[src/rtl/bilinear_fetch.sv]
// Bilinear source fetcher: walks a destination raster, reads the 2x2 source
// neighbourhood per output pixel and presents it with its interpolation weights.
module bilinear_fetch (
  input  logic        clk,
  input  logic        rst,
  input  logic        start,
  input  logic [10:0] src_w,
  input  logic [10:0] src_h,
  input  logic [10:0] dst_w,
  input  logic [10:0] dst_h,
  input  logic [18:0] step_x,
  input  logic [18:0] step_y,
  output logic [19:0] rd_addr,
  output logic        rd_en,
  input  logic [7:0]  rd_data,
  output logic [7:0]  doutbx,
  output logic [7:0]  doutbx1,
  output logic [7:0]  doutby,
  output logic [7:0]  doutby1,
  output logic [9:0]  coefficient1,
  output logic [9:0]  coefficient2,
  output logic [9:0]  coefficient3,
  output logic [9:0]  coefficient4,
  output logic        en_b,
  output logic        busy,
  output logic        frame_done
);

  typedef enum logic [1:0] {IDLE, ROW, FETCH} state_t;

  state_t      state_q, state_d;
  logic [1:0]  phase_q, phase_d;

  logic [10:0] src_w_q, src_h_q, dst_w_q, dst_h_q;
  logic [18:0] step_x_q, step_y_q, sx_q, sy_q;
  logic [10:0] col_q, row_q;
  logic [19:0] base0_q, base1_q;
  logic [8:0]  fy_q;
  logic        busy_q, rd_vld_q;
  logic [1:0]  rd_ph_q;
  logic [7:0]  p0_q, p1_q, p2_q;
  logic [8:0]  pend_fx_q, pend_fy_q;
  logic        pend_last_q;
  logic [7:0]  b0_q, b1_q, b2_q, b3_q;
  logic [9:0]  c1_q, c2_q, c3_q, c4_q;
  logic        en_b_q, frame_done_q;

  logic        accept, empty, phase3, col_last, row_last;
  logic [10:0] w_m1, h_m1;
  logic        clamp_x, clamp_y;
  logic [9:0]  x0_c, x1_c, y0_c, y1_c;
  logic [8:0]  fx_c, fy_c;

  assign accept   = start && (state_q == IDLE) && !busy_q;
  assign empty    = (dst_w == 11'd0) || (dst_h == 11'd0);
  assign phase3   = (state_q == FETCH) && (phase_q == 2'd3);
  assign col_last = (col_q == dst_w_q - 11'd1);
  assign row_last = (row_q == dst_h_q - 11'd1);

  // Integer part at or beyond the last column/row clamps both taps to the edge with zero fraction.
  assign w_m1    = src_w_q - 11'd1;
  assign h_m1    = src_h_q - 11'd1;
  assign clamp_x = {1'b0, sx_q[18:9]} >= w_m1;
  assign clamp_y = {1'b0, sy_q[18:9]} >= h_m1;
  assign x0_c    = clamp_x ? w_m1[9:0] : sx_q[18:9];
  assign x1_c    = clamp_x ? w_m1[9:0] : sx_q[18:9] + 10'd1;
  assign fx_c    = clamp_x ? 9'd0 : sx_q[8:0];
  assign y0_c    = clamp_y ? h_m1[9:0] : sy_q[18:9];
  assign y1_c    = clamp_y ? h_m1[9:0] : sy_q[18:9] + 10'd1;
  assign fy_c    = clamp_y ? 9'd0 : sy_q[8:0];

  always_ff @(posedge clk) begin
    if (rst) begin
      state_q <= IDLE;
      phase_q <= 2'd0;
    end else begin
      state_q <= state_d;
      phase_q <= phase_d;
    end
  end

  always_comb begin
    state_d = state_q;
    phase_d = phase_q;
    case (state_q)
      IDLE:  if (accept && !empty) state_d = ROW;
      ROW: begin
        state_d = FETCH;
        phase_d = 2'd0;
      end
      FETCH: begin
        phase_d = phase_q + 2'd1;
        if (phase_q == 2'd3 && col_last) state_d = row_last ? IDLE : ROW;
      end
      default: state_d = IDLE;
    endcase
  end

  assign rd_en = (state_q == FETCH);

  always_comb begin
    rd_addr = 20'd0;
    if (state_q == FETCH) begin
      case (phase_q)
        2'd0:    rd_addr = base0_q + 20'(x0_c);
        2'd1:    rd_addr = base0_q + 20'(x1_c);
        2'd2:    rd_addr = base1_q + 20'(x0_c);
        default: rd_addr = base1_q + 20'(x1_c);
      endcase
    end
  end

  always_ff @(posedge clk) begin
    if (rst) begin
      src_w_q <= '0; src_h_q <= '0; dst_w_q <= '0; dst_h_q <= '0;
      step_x_q <= '0; step_y_q <= '0; sx_q <= '0; sy_q <= '0;
      col_q <= '0; row_q <= '0; base0_q <= '0; base1_q <= '0; fy_q <= '0;
      busy_q <= 1'b0; rd_vld_q <= 1'b0; rd_ph_q <= '0;
      p0_q <= '0; p1_q <= '0; p2_q <= '0;
      pend_fx_q <= '0; pend_fy_q <= '0; pend_last_q <= 1'b0;
      b0_q <= '0; b1_q <= '0; b2_q <= '0; b3_q <= '0;
      c1_q <= '0; c2_q <= '0; c3_q <= '0; c4_q <= '0;
      en_b_q <= 1'b0; frame_done_q <= 1'b0;
    end else begin
      en_b_q       <= 1'b0;
      frame_done_q <= 1'b0;
      rd_vld_q     <= rd_en;
      rd_ph_q      <= phase_q;
      // An empty frame keeps busy for exactly the one cycle after start.
      if (state_q == IDLE) busy_q <= 1'b0;
      if (accept) begin
        src_w_q  <= src_w;  src_h_q  <= src_h;
        dst_w_q  <= dst_w;  dst_h_q  <= dst_h;
        step_x_q <= step_x; step_y_q <= step_y;
        sx_q <= '0; sy_q <= '0; col_q <= '0; row_q <= '0;
        busy_q       <= 1'b1;
        frame_done_q <= empty;
      end
      if (state_q == ROW) begin
        base0_q <= 20'(y0_c) * 20'(src_w_q);
        base1_q <= 20'(y1_c) * 20'(src_w_q);
        fy_q    <= fy_c;
      end
      if (phase3) begin
        pend_fx_q   <= fx_c;
        pend_fy_q   <= fy_q;
        pend_last_q <= col_last && row_last;
        if (!col_last) begin
          col_q <= col_q + 11'd1;
          sx_q  <= sx_q + step_x_q;
        end else if (!row_last) begin
          row_q <= row_q + 11'd1;
          sy_q  <= sy_q + step_y_q;
          sx_q  <= '0;
          col_q <= '0;
        end else begin
          busy_q <= 1'b0;
        end
      end
      // Read data trails its address by one cycle; the fourth tap completes the set.
      if (rd_vld_q) begin
        case (rd_ph_q)
          2'd0: p0_q <= rd_data;
          2'd1: p1_q <= rd_data;
          2'd2: p2_q <= rd_data;
          default: begin
            b0_q <= p0_q; b1_q <= p1_q; b2_q <= p2_q; b3_q <= rd_data;
            c1_q <= 10'd512 - {1'b0, pend_fx_q};
            c2_q <= {1'b0, pend_fx_q};
            c3_q <= 10'd512 - {1'b0, pend_fy_q};
            c4_q <= {1'b0, pend_fy_q};
            en_b_q       <= 1'b1;
            frame_done_q <= pend_last_q;
          end
        endcase
      end
    end
  end

  assign doutbx       = b0_q;
  assign doutbx1      = b1_q;
  assign doutby       = b2_q;
  assign doutby1      = b3_q;
  assign coefficient1 = c1_q;
  assign coefficient2 = c2_q;
  assign coefficient3 = c3_q;
  assign coefficient4 = c4_q;
  assign en_b         = en_b_q;
  assign busy         = busy_q;
  assign frame_done   = frame_done_q;

endmodule

[config.mk]
export PLATFORM = asap7
export DESIGN_NAME = bilinear_fetch
export DESIGN_NICKNAME = d
export VERILOG_FILES = /design/src/rtl/bilinear_fetch.sv
export SDC_FILE = /design/constraint.sdc
export NUM_CORES = 1
export LEC_CHECK = 0
export ABC_AREA = 1
export BUFFER_PORTS_ARGS = -buffer_cell BUFx2_ASAP7_75t_R
export CAP_MARGIN = 40
export CORE_UTILIZATION = 50
export CORNER = BC
export CTS_CLUSTER_SIZE = 10
export DETAILED_ROUTE_END_ITERATION = 10
export GPL_TIMING_DRIVEN = 1
export PLACE_DENSITY = 0.78
export SLEW_MARGIN = 10
export SYNTH_ARGS = -nofsm -noshare
export SYNTH_HDL_FRONTEND = slang
export SYNTH_SLANG_ARGS = --single-unit
[constraint.sdc]
# times in ps, capacitances in fF
create_clock -name clk -period 1030 [get_ports clk]
set_clock_uncertainty 5 [all_clocks]
set_input_delay 0 -clock clk [delete_from_list [all_inputs] [get_ports clk]]
set_output_delay 0 -clock clk [all_outputs]
set_load 2 [all_outputs]
==> out/qor.csv, run 1 <==
stage,metric,value,unit
status,outcome,completed,
floorplan,core,750,sq um
floorplan,die_y,29.5,um
placement,dp_hpwl,6150,um
worst_setup_path,critPathLaunch,src_w_q[2],
sta,finalHoldViolations,0,
final_layout,diodes,0,
route,drtAntennaViolNets,0,
clock_network,cts_tree,done,
route,drt-initial-drc-count,643,
route,drt-m2-wl,3210,um
clock_network,cts_buffer_depth,3,
final_layout,final_cell_mix,"BUFx2 (752), INVx1 (660), DFFHQNx1 (312), NOR2x1 (278), AND2x2 (259)",
floorplan,die_area,872,sq um
clock_network,cts_buffers,37,
final_layout,fillers,3675,
sta,setup_ws,120,ps
hold_path,hold_path_class,in -> reg,
hold_path,hold_depth,8,
worst_setup_path,slowest_delay,82,ps
logic_synthesis,ys_types,43,
worst_setup_path,r2r_cells,35,
sta,timing.final.crit_share,88.4,%
sta,finalSetupViolCount,0,
worst_setup_path,end_kind,output pin,
route,drc,0,
logic_synthesis,synth_seq_area_share,24.0,%
floorplan,fp-row-count,101,
floorplan,dieWidth,29.5,um
logic_synthesis,syn_inst,3292,
placement,dp_slack,133,ps
sta,slew_headroom,50.9,%
route,wl_m3,4510,um
global_routing,grt_usage,12.3,%
final_layout,stdcell_count,4194,
sta,rsz0062_at_grt,false,
worst_setup_path,cp.arrival,905,ps
logic_synthesis,yosys_most_used_dff,DFFHQNx1,
worst_setup_path,path_class,reg -> out,
worst_setup_path,rr_startpoint,src_h_q[0],
route,vias,29700,
route,wirelength,8970,um
clock_network,clk_latency,76,ps
worst_setup_path,critPathMostFrequentCell,NOR2x1,
logic_synthesis,synth_warnings,1,
worst_setup_path,required,1025,ps
final_layout,num-nets-final,4184,
final_layout,mostFrequentLayoutCell,BUFx2,
worst_setup_path,cp_slowest_cell,INVx1,
route,maxUsedRoutingLayer,M7,
power,p_leak,0.313,uW
flow_run,maxCapViolCount,0,
placement,port_buffers,186,
power,peakVddDrop,3.40,mV
floorplan,start_util,50.6,%
clock_network,ctsHtreeMaxLevel,2,
global_routing,grt_first_pass_wirelength,14000,um
logic_synthesis,synth_seq_cells,312,
floorplan,ios,189,
clock_network,cts_resized,0,
sta,slew_violations,0,
power,powerDensity,4190,nW/um^2
route,wl_m4,974,um
sta,fin_crit,910,ps
clock_network,clk_pin_slew,10,ps
placement,dp_cells,3586,
final_layout,syn_to_final_growth,17.5,%
hold_path,hp-start,step_y[13],
route,routedWlPerCell,2.14,um
final_layout,drive_above_1_share,41.1,%
global_routing,grt_pass1_vias,27700,
global_routing,grt_max_degree,84,
clock_network,cts.sinks,312,
worst_setup_path,start_kind,register,
clock_network,cts-root-buf,BUFx8,
logic_synthesis,async_flop_share,0,%
placement,place_congestion,0.600,
global_routing,gr-total-overflow,0,
worst_setup_path,cp_max_fo,20,
logic_synthesis,syn_area_per_cell,0.115,sq um
sta,worst_pin_slew,157,ps
logic_synthesis,syn_area,379,sq um
sta,fin_setup_tns,0,ps
sta,fmax,1.10,GHz
route,routed_via_density,7.09,
route,drt-pass1-iter-count,6,
## cells by family (layout without fill, tap and decap cells)
group / count (synthesis) / count (layout) / synth area share [%]
flip-flops: 312 / 312 / 24.0
AO/OA/AOI/OAI: 850 / 850 / 24.8
AND/OR/NAND/NOR: 902 / 902 / 21.8
XOR/XNOR: 238 / 238 / 10.1
other: 1 / 2 / 0.0115
adder cells (fa/ha/maj): 158 / 158 / 8.41
buffers and inverters: 831 / 1479 / 11.0
## layout make-up
type                    instances  area, sq um  share of cell area (%)
clock buffers                  38         11.2                    2.52
clock inverters                 4         1.78                   0.399
inverters                     667         29.3                    6.58
multi-input cells            2148          247                    55.4
flip-flops and latches        312         91.0                    20.4
well taps                     253         7.38                    1.66
tie cells                       2       0.0875                  0.0196
repair buffers                770         58.0                    13.0
## routing by layer
| metal | global-route usage [%] | vias to the layer above |
|---|---|---|
| M2 | 28.3 | 16200 |
| M6 | 0 | 4 |
| M7 | 0.0577 | - |
| M4 | 2.38 | 234 |
| M5 | 2.64 | 8 |
| M3 | 26.2 | 1929 |
| M1 | - | 11400 |
## through the flow
stage               util (%)  total power, uW  cell area, sq um  hold slack, ps
finish                  59.4             1860               445            5.92
global route            59.4             1910               445            2.84
CTS                     59.4             1850               445          0.0422
detailed placement      52.1             1260               391            9.38
global placement        51.9             1250               389            9.20
floorplan                  -             1190               379           -2.40
## flip-flops by register name (all words and copies together), names as in the netlist, 10 cells and up
name	flops
row_q	11
coefficient1	10
col_q	11
sy_q	19
base1_q	20
step_x_q	19
dst_h_q	11
dst_w_q	11
coefficient3	10
step_y_q	19
src_h_q	11
sx_q	19
base0_q	20
src_w_q	11
## worst max-delay path, delay by kind of cell (launching register included)
family	cells	cell delay (ps)
simple gates	15	241
buf+inv	8	182
compound gates	10	168
fa+ha+maj	5	131
flops	1	69
xor+xnor	1	24
## report_power, final
part | internal, uW | switching [uW]
registers | 549 | 58.6
logic | 329 | 395
clock network | 320 | 212
## path summary, 6_finish.rpt
path | end | slack (ps)
worst min-delay path | step_y_q[13] | 6
worst max register to register | base1_q[18] | 128
worst max-delay path | rd_addr[18] | 120
worst min register to register | coefficient4[3] | 31
## what timing repair did
action	in CTS	in global routing
hold buffers	565	0
hold endpoints to repair	133	0
setup buffers	0	0
## cell usage after synthesis (4+ instances only)
cell type | instances | area share [%]
OAI22x1 | 4 | 0.15
BUFx2 | 155 | 3.0
DFFHQNx1 | 312 | 24
AO21x1 | 181 | 4.2
OA211x2 | 60 | 1.8
AOI21x1 | 132 | 4.1
NAND2x2 | 8 | 0.31
NOR3x1 | 6 | 0.25
FAx1 | 153 | 8.2
MAJx2 | 5 | 0.17
AO221x1 | 30 | 1.2
INVx2 | 4 | 0.062
BUFx3 | 4 | 0.092
OA21x2 | 212 | 5.7
AND2x2 | 259 | 6.0
AO22x1 | 95 | 3.3
XNOR2x2 | 32 | 1.4
OR3x1 | 7 | 0.16
AND5x1 | 7 | 0.22
OR5x1 | 4 | 0.12
NOR2x1 | 278 | 6.4
INVx1 | 662 | 7.6
NAND3x1 | 20 | 0.85
AND4x1 | 8 | 0.22
OAI21x1 | 81 | 2.5
OR2x2 | 10 | 0.23
OR4x1 | 8 | 0.22
AOI221x1 | 4 | 0.22
AOI211x1 | 6 | 0.28
AO32x1 | 43 | 1.3
AND3x1 | 84 | 1.9
XOR2x2 | 205 | 8.7
NAND2x1 | 195 | 4.5
(Power assumes the default switching activity.)
==> inputs of run 2 (changes only) <==
PLACE_DENSITY = 0.8   (was 0.78)
clock period = 770 ps   (was 1030 ps; I/O delays follow)
==> out/qor.csv, run 2 (synthesis gave the netlist of run 1 again) <==
stage,metric,value,unit
floorplan,dieWidth,29.5,um
floorplan,die_area,872,sq um
worst_setup_path,crit_end,base0_q[18],
route,drc,0,
hold_path,hold_path_class,in -> reg,
floorplan,core,750,sq um
worst_setup_path,critPathLaunch,src_h_q[6],
worst_setup_path,cp.depth,34,
final_layout,mostFrequentLayoutCell,BUFx2,
clock_network,cts_buffer_depth,3,
status,outcome,completed,
worst_setup_path,slowest_delay,47,ps
clock_network,cts_tree,done,
sta,fin_setup_tns,0,ps
final_layout,drive_above_1_share,42.5,%
power,peakVddDrop,4.73,mV
final_layout,final_cell_mix,"BUFx2 (735), INVx1 (655), DFFHQNx1 (311), NOR2x1 (274), AND2x2 (258)",
worst_setup_path,cp_max_fo,7,
worst_setup_path,critPathMostFrequentCell,INVx1,
clock_network,cts-root-buf,BUFx8,
placement,port_buffers,186,
worst_setup_path,critical_path.top_delay_family,compound AO/OA/AOI/OAI gates,
worst_setup_path,r2r_setup_slack,23,ps
sta,slew_headroom,58.2,%
route,vias,30100,
route,drt-pass1-iter-count,6,
clock_network,cts.sinks,312,
worst_setup_path,cp_slowest_cell,FAx1,
worst_setup_path,critPathBufInv,9,
global_routing,grt_usage,12.3,%
placement,place_congestion,0.618,
clock_network,clk_pin_slew,9,ps
route,routed_via_density,7.07,
route,drt-m2-wl,3120,um
final_layout,stdcell_count,4259,
sta,fin_crit,747,ps
final_layout,diodes,0,
worst_setup_path,end_kind,register,
final_layout,syn_to_final_growth,19.3,%
worst_setup_path,reg2reg_to,base0_q[18],
global_routing,grt_first_pass_wirelength,14000,um
floorplan,fp-row-count,101,
worst_setup_path,rr_startpoint,src_h_q[6],
global_routing,grt_pass1_vias,28200,
route,wl_m4,1060,um
sta,timing.final.crit_share,97.0,%
global_routing,grt_max_degree,84,
worst_setup_path,r2r_cells,34,
sta,slew_violations,0,
flow_run,maxCapViolCount,0,
route,wirelength,8950,um
floorplan,ios,189,
hold_path,hp-start,step_x[0],
worst_setup_path,path_class,reg -> reg,
route,wl_m3,4440,um
worst_setup_path,cp.arrival,801,ps
placement,dp_hpwl,6250,um
sta,fmax,1.34,GHz
clock_network,ctsHtreeMaxLevel,2,
route,routedWlPerCell,2.10,um
sta,worst_pin_slew,134,ps
sta,hold_ws,5.16,ps
final_layout,fillers,3620,
final_layout,num-nets-final,4249,
floorplan,die_y,29.5,um
clock_network,cts_buffers,37,
placement,dp_slack,-9.04,ps
clock_network,clk_latency,74,ps
worst_setup_path,start_kind,register,
final_layout,reg_top3,"base0_q (20), base1_q (20)",
route,drtAntennaViolNets,0,
floorplan,start_util,50.6,%
power,powerDensity,5590,nW/um^2
sta,setup_ws,23.2,ps
route,drt-initial-drc-count,594,
placement,dp_cells,3645,
power,p_leak,0.323,uW
sta,finalHoldViolations,0,
sta,finalSetupViolCount,0,
worst_setup_path,required,825,ps
final_layout,fin_util,60.4,%
global_routing,gr-total-overflow,0,
-- run 2: cell count changes in the layout (fill, tap and decap cells not counted), sizes merged --
| cell | change |
|---|---|
| BUF | +65 |
| CKINVDC | +1 |
| INV | -1 |
-- run 2: cell type report --
cell class	instances	area [sq um]	share of cell area, %
Clock buffer	38	11.2	2.48
Clock inverter	4	1.98	0.438
Inverter	667	29.4	6.50
Multi-Input combinational cell	2148	247	54.6
Sequential cell	312	91.0	20.1
Tap cell	253	7.38	1.63
Tie cell	2	0.0875	0.0193
Timing Repair Buffer	835	64.2	14.2
-- run 2: worst min-delay path: stages --
cell and delay [ps]:
BUFx2 10, BUFx2 12, BUFx2 12, BUFx2 12
BUFx2 12, BUFx2 12, AO22x1 13, BUFx2 13
-- run 2: repair_timing --
item / in CTS / in global routing
resized for setup: 0 / 26
pin swaps: 4 / 30
endpoints found under the setup margin: 4 / 9
hold buffers: 548 / 0
setup buffers: 5 / 18
hold endpoints to repair: 157 / 0
-- run 2: how the worst min path moves through the flow --
stage | end | slack [ps] | depth (start not counted)
2_1_floorplan | dst_h_q[0] | -2 | 1
3_3_place_gp | step_y_q[2] | 9 | 2
3_5_place_dp | src_w_q[0] | 9 | 2
4_1_cts | src_w_q[7] | 0.6 | 8
5_1_grt | step_x_q[0] | 1 | 8
6_report | step_x_q[0] | 5 | 8
-- run 2: routing by layer --
metal  global-route usage (%)  vias to the layer above  share of wire, %
M1                          -                    11500                 -
M2                       28.2                    16300                35
M3                       26.0                     1953                50
M4                       2.44                      300                12
M5                       2.99                        4               3.5
M6                    0.00708                        2                 0
M7                     0.0897                        -             0.078
-- run 2: where the power goes --
| group | total [uW] | switching [uW] | leakage [uW] | internal [uW] |
|---|---|---|---|---|
| clock | 712 | 285 | 0.0123 | 427 |
| combinational | 1030 | 561 | 0.260 | 465 |
| sequential | 793 | 58.2 | 0.0513 | 735 |
| total | 2530 | 904 | 0.323 | 1630 |
-- run 2: through the flow --
stage               cell area (sq um)  power (uW)
CTS                               450        2490
global route                      452        2590
detailed placement                396        1710
floorplan                         379        1600
global placement                  394        1690
finish                            452        2530
==> inputs of run 3 (changes only) <==
CORE_MARGIN = 3   (was not set)
==> out/qor.csv, run 3 (synthesis gave the netlist of run 1 again) <==
stage,metric,value,unit
sta,slew_headroom,59.2,%
status,outcome,completed,
worst_setup_path,r2r_cells,33,
worst_setup_path,reg2reg_to,base0_q[18],
route,maxUsedRoutingLayer,M7,
placement,dp_hpwl,6640,um
route,wirelength,9430,um
route,drt-m2-wl,3200,um
final_layout,stdcell_area,454,sq um
floorplan,dieWidth,33.5,um
worst_setup_path,cp_slowest_cell,FAx1,
hold_path,hp-start,step_y[16],
clock_network,clk_latency,76,ps
sta,slew_violations,0,
worst_setup_path,required,825,ps
final_layout,mostFrequentLayoutCell,BUFx2,
power,p_leak,0.325,uW
worst_setup_path,r2r_setup_slack,24,ps
sta,finalHoldViolations,0,
global_routing,grt_first_pass_wirelength,14500,um
hold_path,holdPathEnd,step_y_q[16],
worst_setup_path,path_class,reg -> reg,
clock_network,cts.sinks,312,
sta,timing.final.crit_share,96.8,%
route,drtAntennaViolNets,0,
placement,dp_cells,3641,
placement,dp_slack,-7.99,ps
worst_setup_path,slowest_delay,49,ps
worst_setup_path,start_kind,register,
floorplan,fp-row-count,101,
final_layout,final_cell_mix,"BUFx2 (752), INVx1 (657), DFFHQNx1 (309), NOR2x1 (275), AND2x2 (258)",
sta,fin_setup_tns,0,ps
route,routedWlPerCell,2.20,um
global_routing,grt_max_degree,84,
route,drt-pass1-iter-count,6,
placement,place_congestion,0.616,
sta,fin_crit,746,ps
route,vias,30200,
hold_path,hold_path_class,in -> reg,
final_layout,fin_util,60.6,%
sta,fmax,1.34,GHz
final_layout,diodes,0,
clock_network,cts_buffers,37,
route,drc,0,
final_layout,fillers,3558,
final_layout,stdcell_count,4280,
route,wl_m3,4700,um
clock_network,ctsHtreeMaxLevel,2,
global_routing,grt_pass1_vias,27800,
floorplan,ios,189,
clock_network,cts_buffer_depth,3,
power,powerDensity,5590,nW/um^2
power,peakVddDrop,3.72,mV
hold_path,hold_depth,8,
floorplan,die_area,1120,sq um
clock_network,cts_tree,done,
worst_setup_path,cp_max_fo,12,
sta,setup_ws,24.4,ps
final_layout,reg_top3,"base0_q (20), base1_q (20)",
worst_setup_path,critPathLaunch,src_h_q[0],
route,wl_m4,1170,um
sta,worst_pin_slew,130,ps
route,drt-initial-drc-count,670,
global_routing,grt_usage,9.87,%
floorplan,start_util,50.6,%
clock_network,clk_pin_slew,9,ps
final_layout,num-nets-final,4270,
floorplan,core,750,sq um
final_layout,syn_to_final_growth,19.7,%
worst_setup_path,rr_startpoint,src_h_q[0],
clock_network,cts-root-buf,BUFx8,
flow_run,maxCapViolCount,0,
floorplan,die_y,33.5,um
global_routing,gr-total-overflow,0,
route,routed_via_density,7.05,
sta,finalSetupViolCount,0,
placement,port_buffers,186,
final_layout,drive_above_1_share,42.7,%
worst_setup_path,cp.arrival,801,ps
worst_setup_path,end_kind,register,
placement,place_area,395,sq um
## run 3: per-stage QoR
step / total power [uW] / hold WS (ps)
5_1_grt: 2600 / 2.28
4_1_cts: 2490 / 0.0934
2_1_floorplan: 1600 / -2.40
6_report: 2540 / 4.28
3_5_place_dp: 1700 / 9.45
3_3_place_gp: 1690 / 9.32
## run 3: report_power, final
part           internal [uW]  switching [uW]
Sequential               735            58.3
Combinational            466             562
Clock                    428             286
## run 3: area by class of cell
type	count	area, sq um	share of cell area (%)
tap	253	7.38	1.63
clock buffer	38	11.2	2.47
timing repair buffer	856	65.7	14.5
sequential	312	91.0	20.1
inverter	667	29.4	6.47
tie	2	0.0875	0.0193
multi-input combinational	2148	247	54.4
clock inverter	4	1.98	0.437
## run 3: how the worst max path moves through the flow
stage	slack (ps)	endpoint
global placement	1	base0_q[18]
global route	-0.008	rd_addr[18]
finish	24	base0_q[18]
floorplan	-4	base1_q[18]
detailed placement	-8	base0_q[18]
CTS	2	base1_q[18]
## run 3: timing repair
action / 4_1_cts / 5_1_grt
hold buffers: 565 / 0
resized for setup: 1 / 30
setup buffers: 6 / 25
endpoints found under the setup margin: 3 / 7
pin swaps: 5 / 28
cloned: 0 / 0
endpoints found under the hold margin: 208 / 0
## run 3: metal layers
metal  vias up  track usage, %
M7           -          0.0446
M4         291            2.49
M2       16300            21.9
M6           2               0
M5           2            2.27
M3        2072            21.0
M1       11600               -
## run 3: worst max-delay path: cells and delay by family (launching register included)
family | cells | cell delay (ps)
buffers and inverters | 7 | 106
DFF | 1 | 41
and+or+nand+nor | 9 | 153
adders and majority gates | 5 | 183
xor gates and xnor gates | 3 | 75
AOI/OAI and AO/OA | 9 | 164
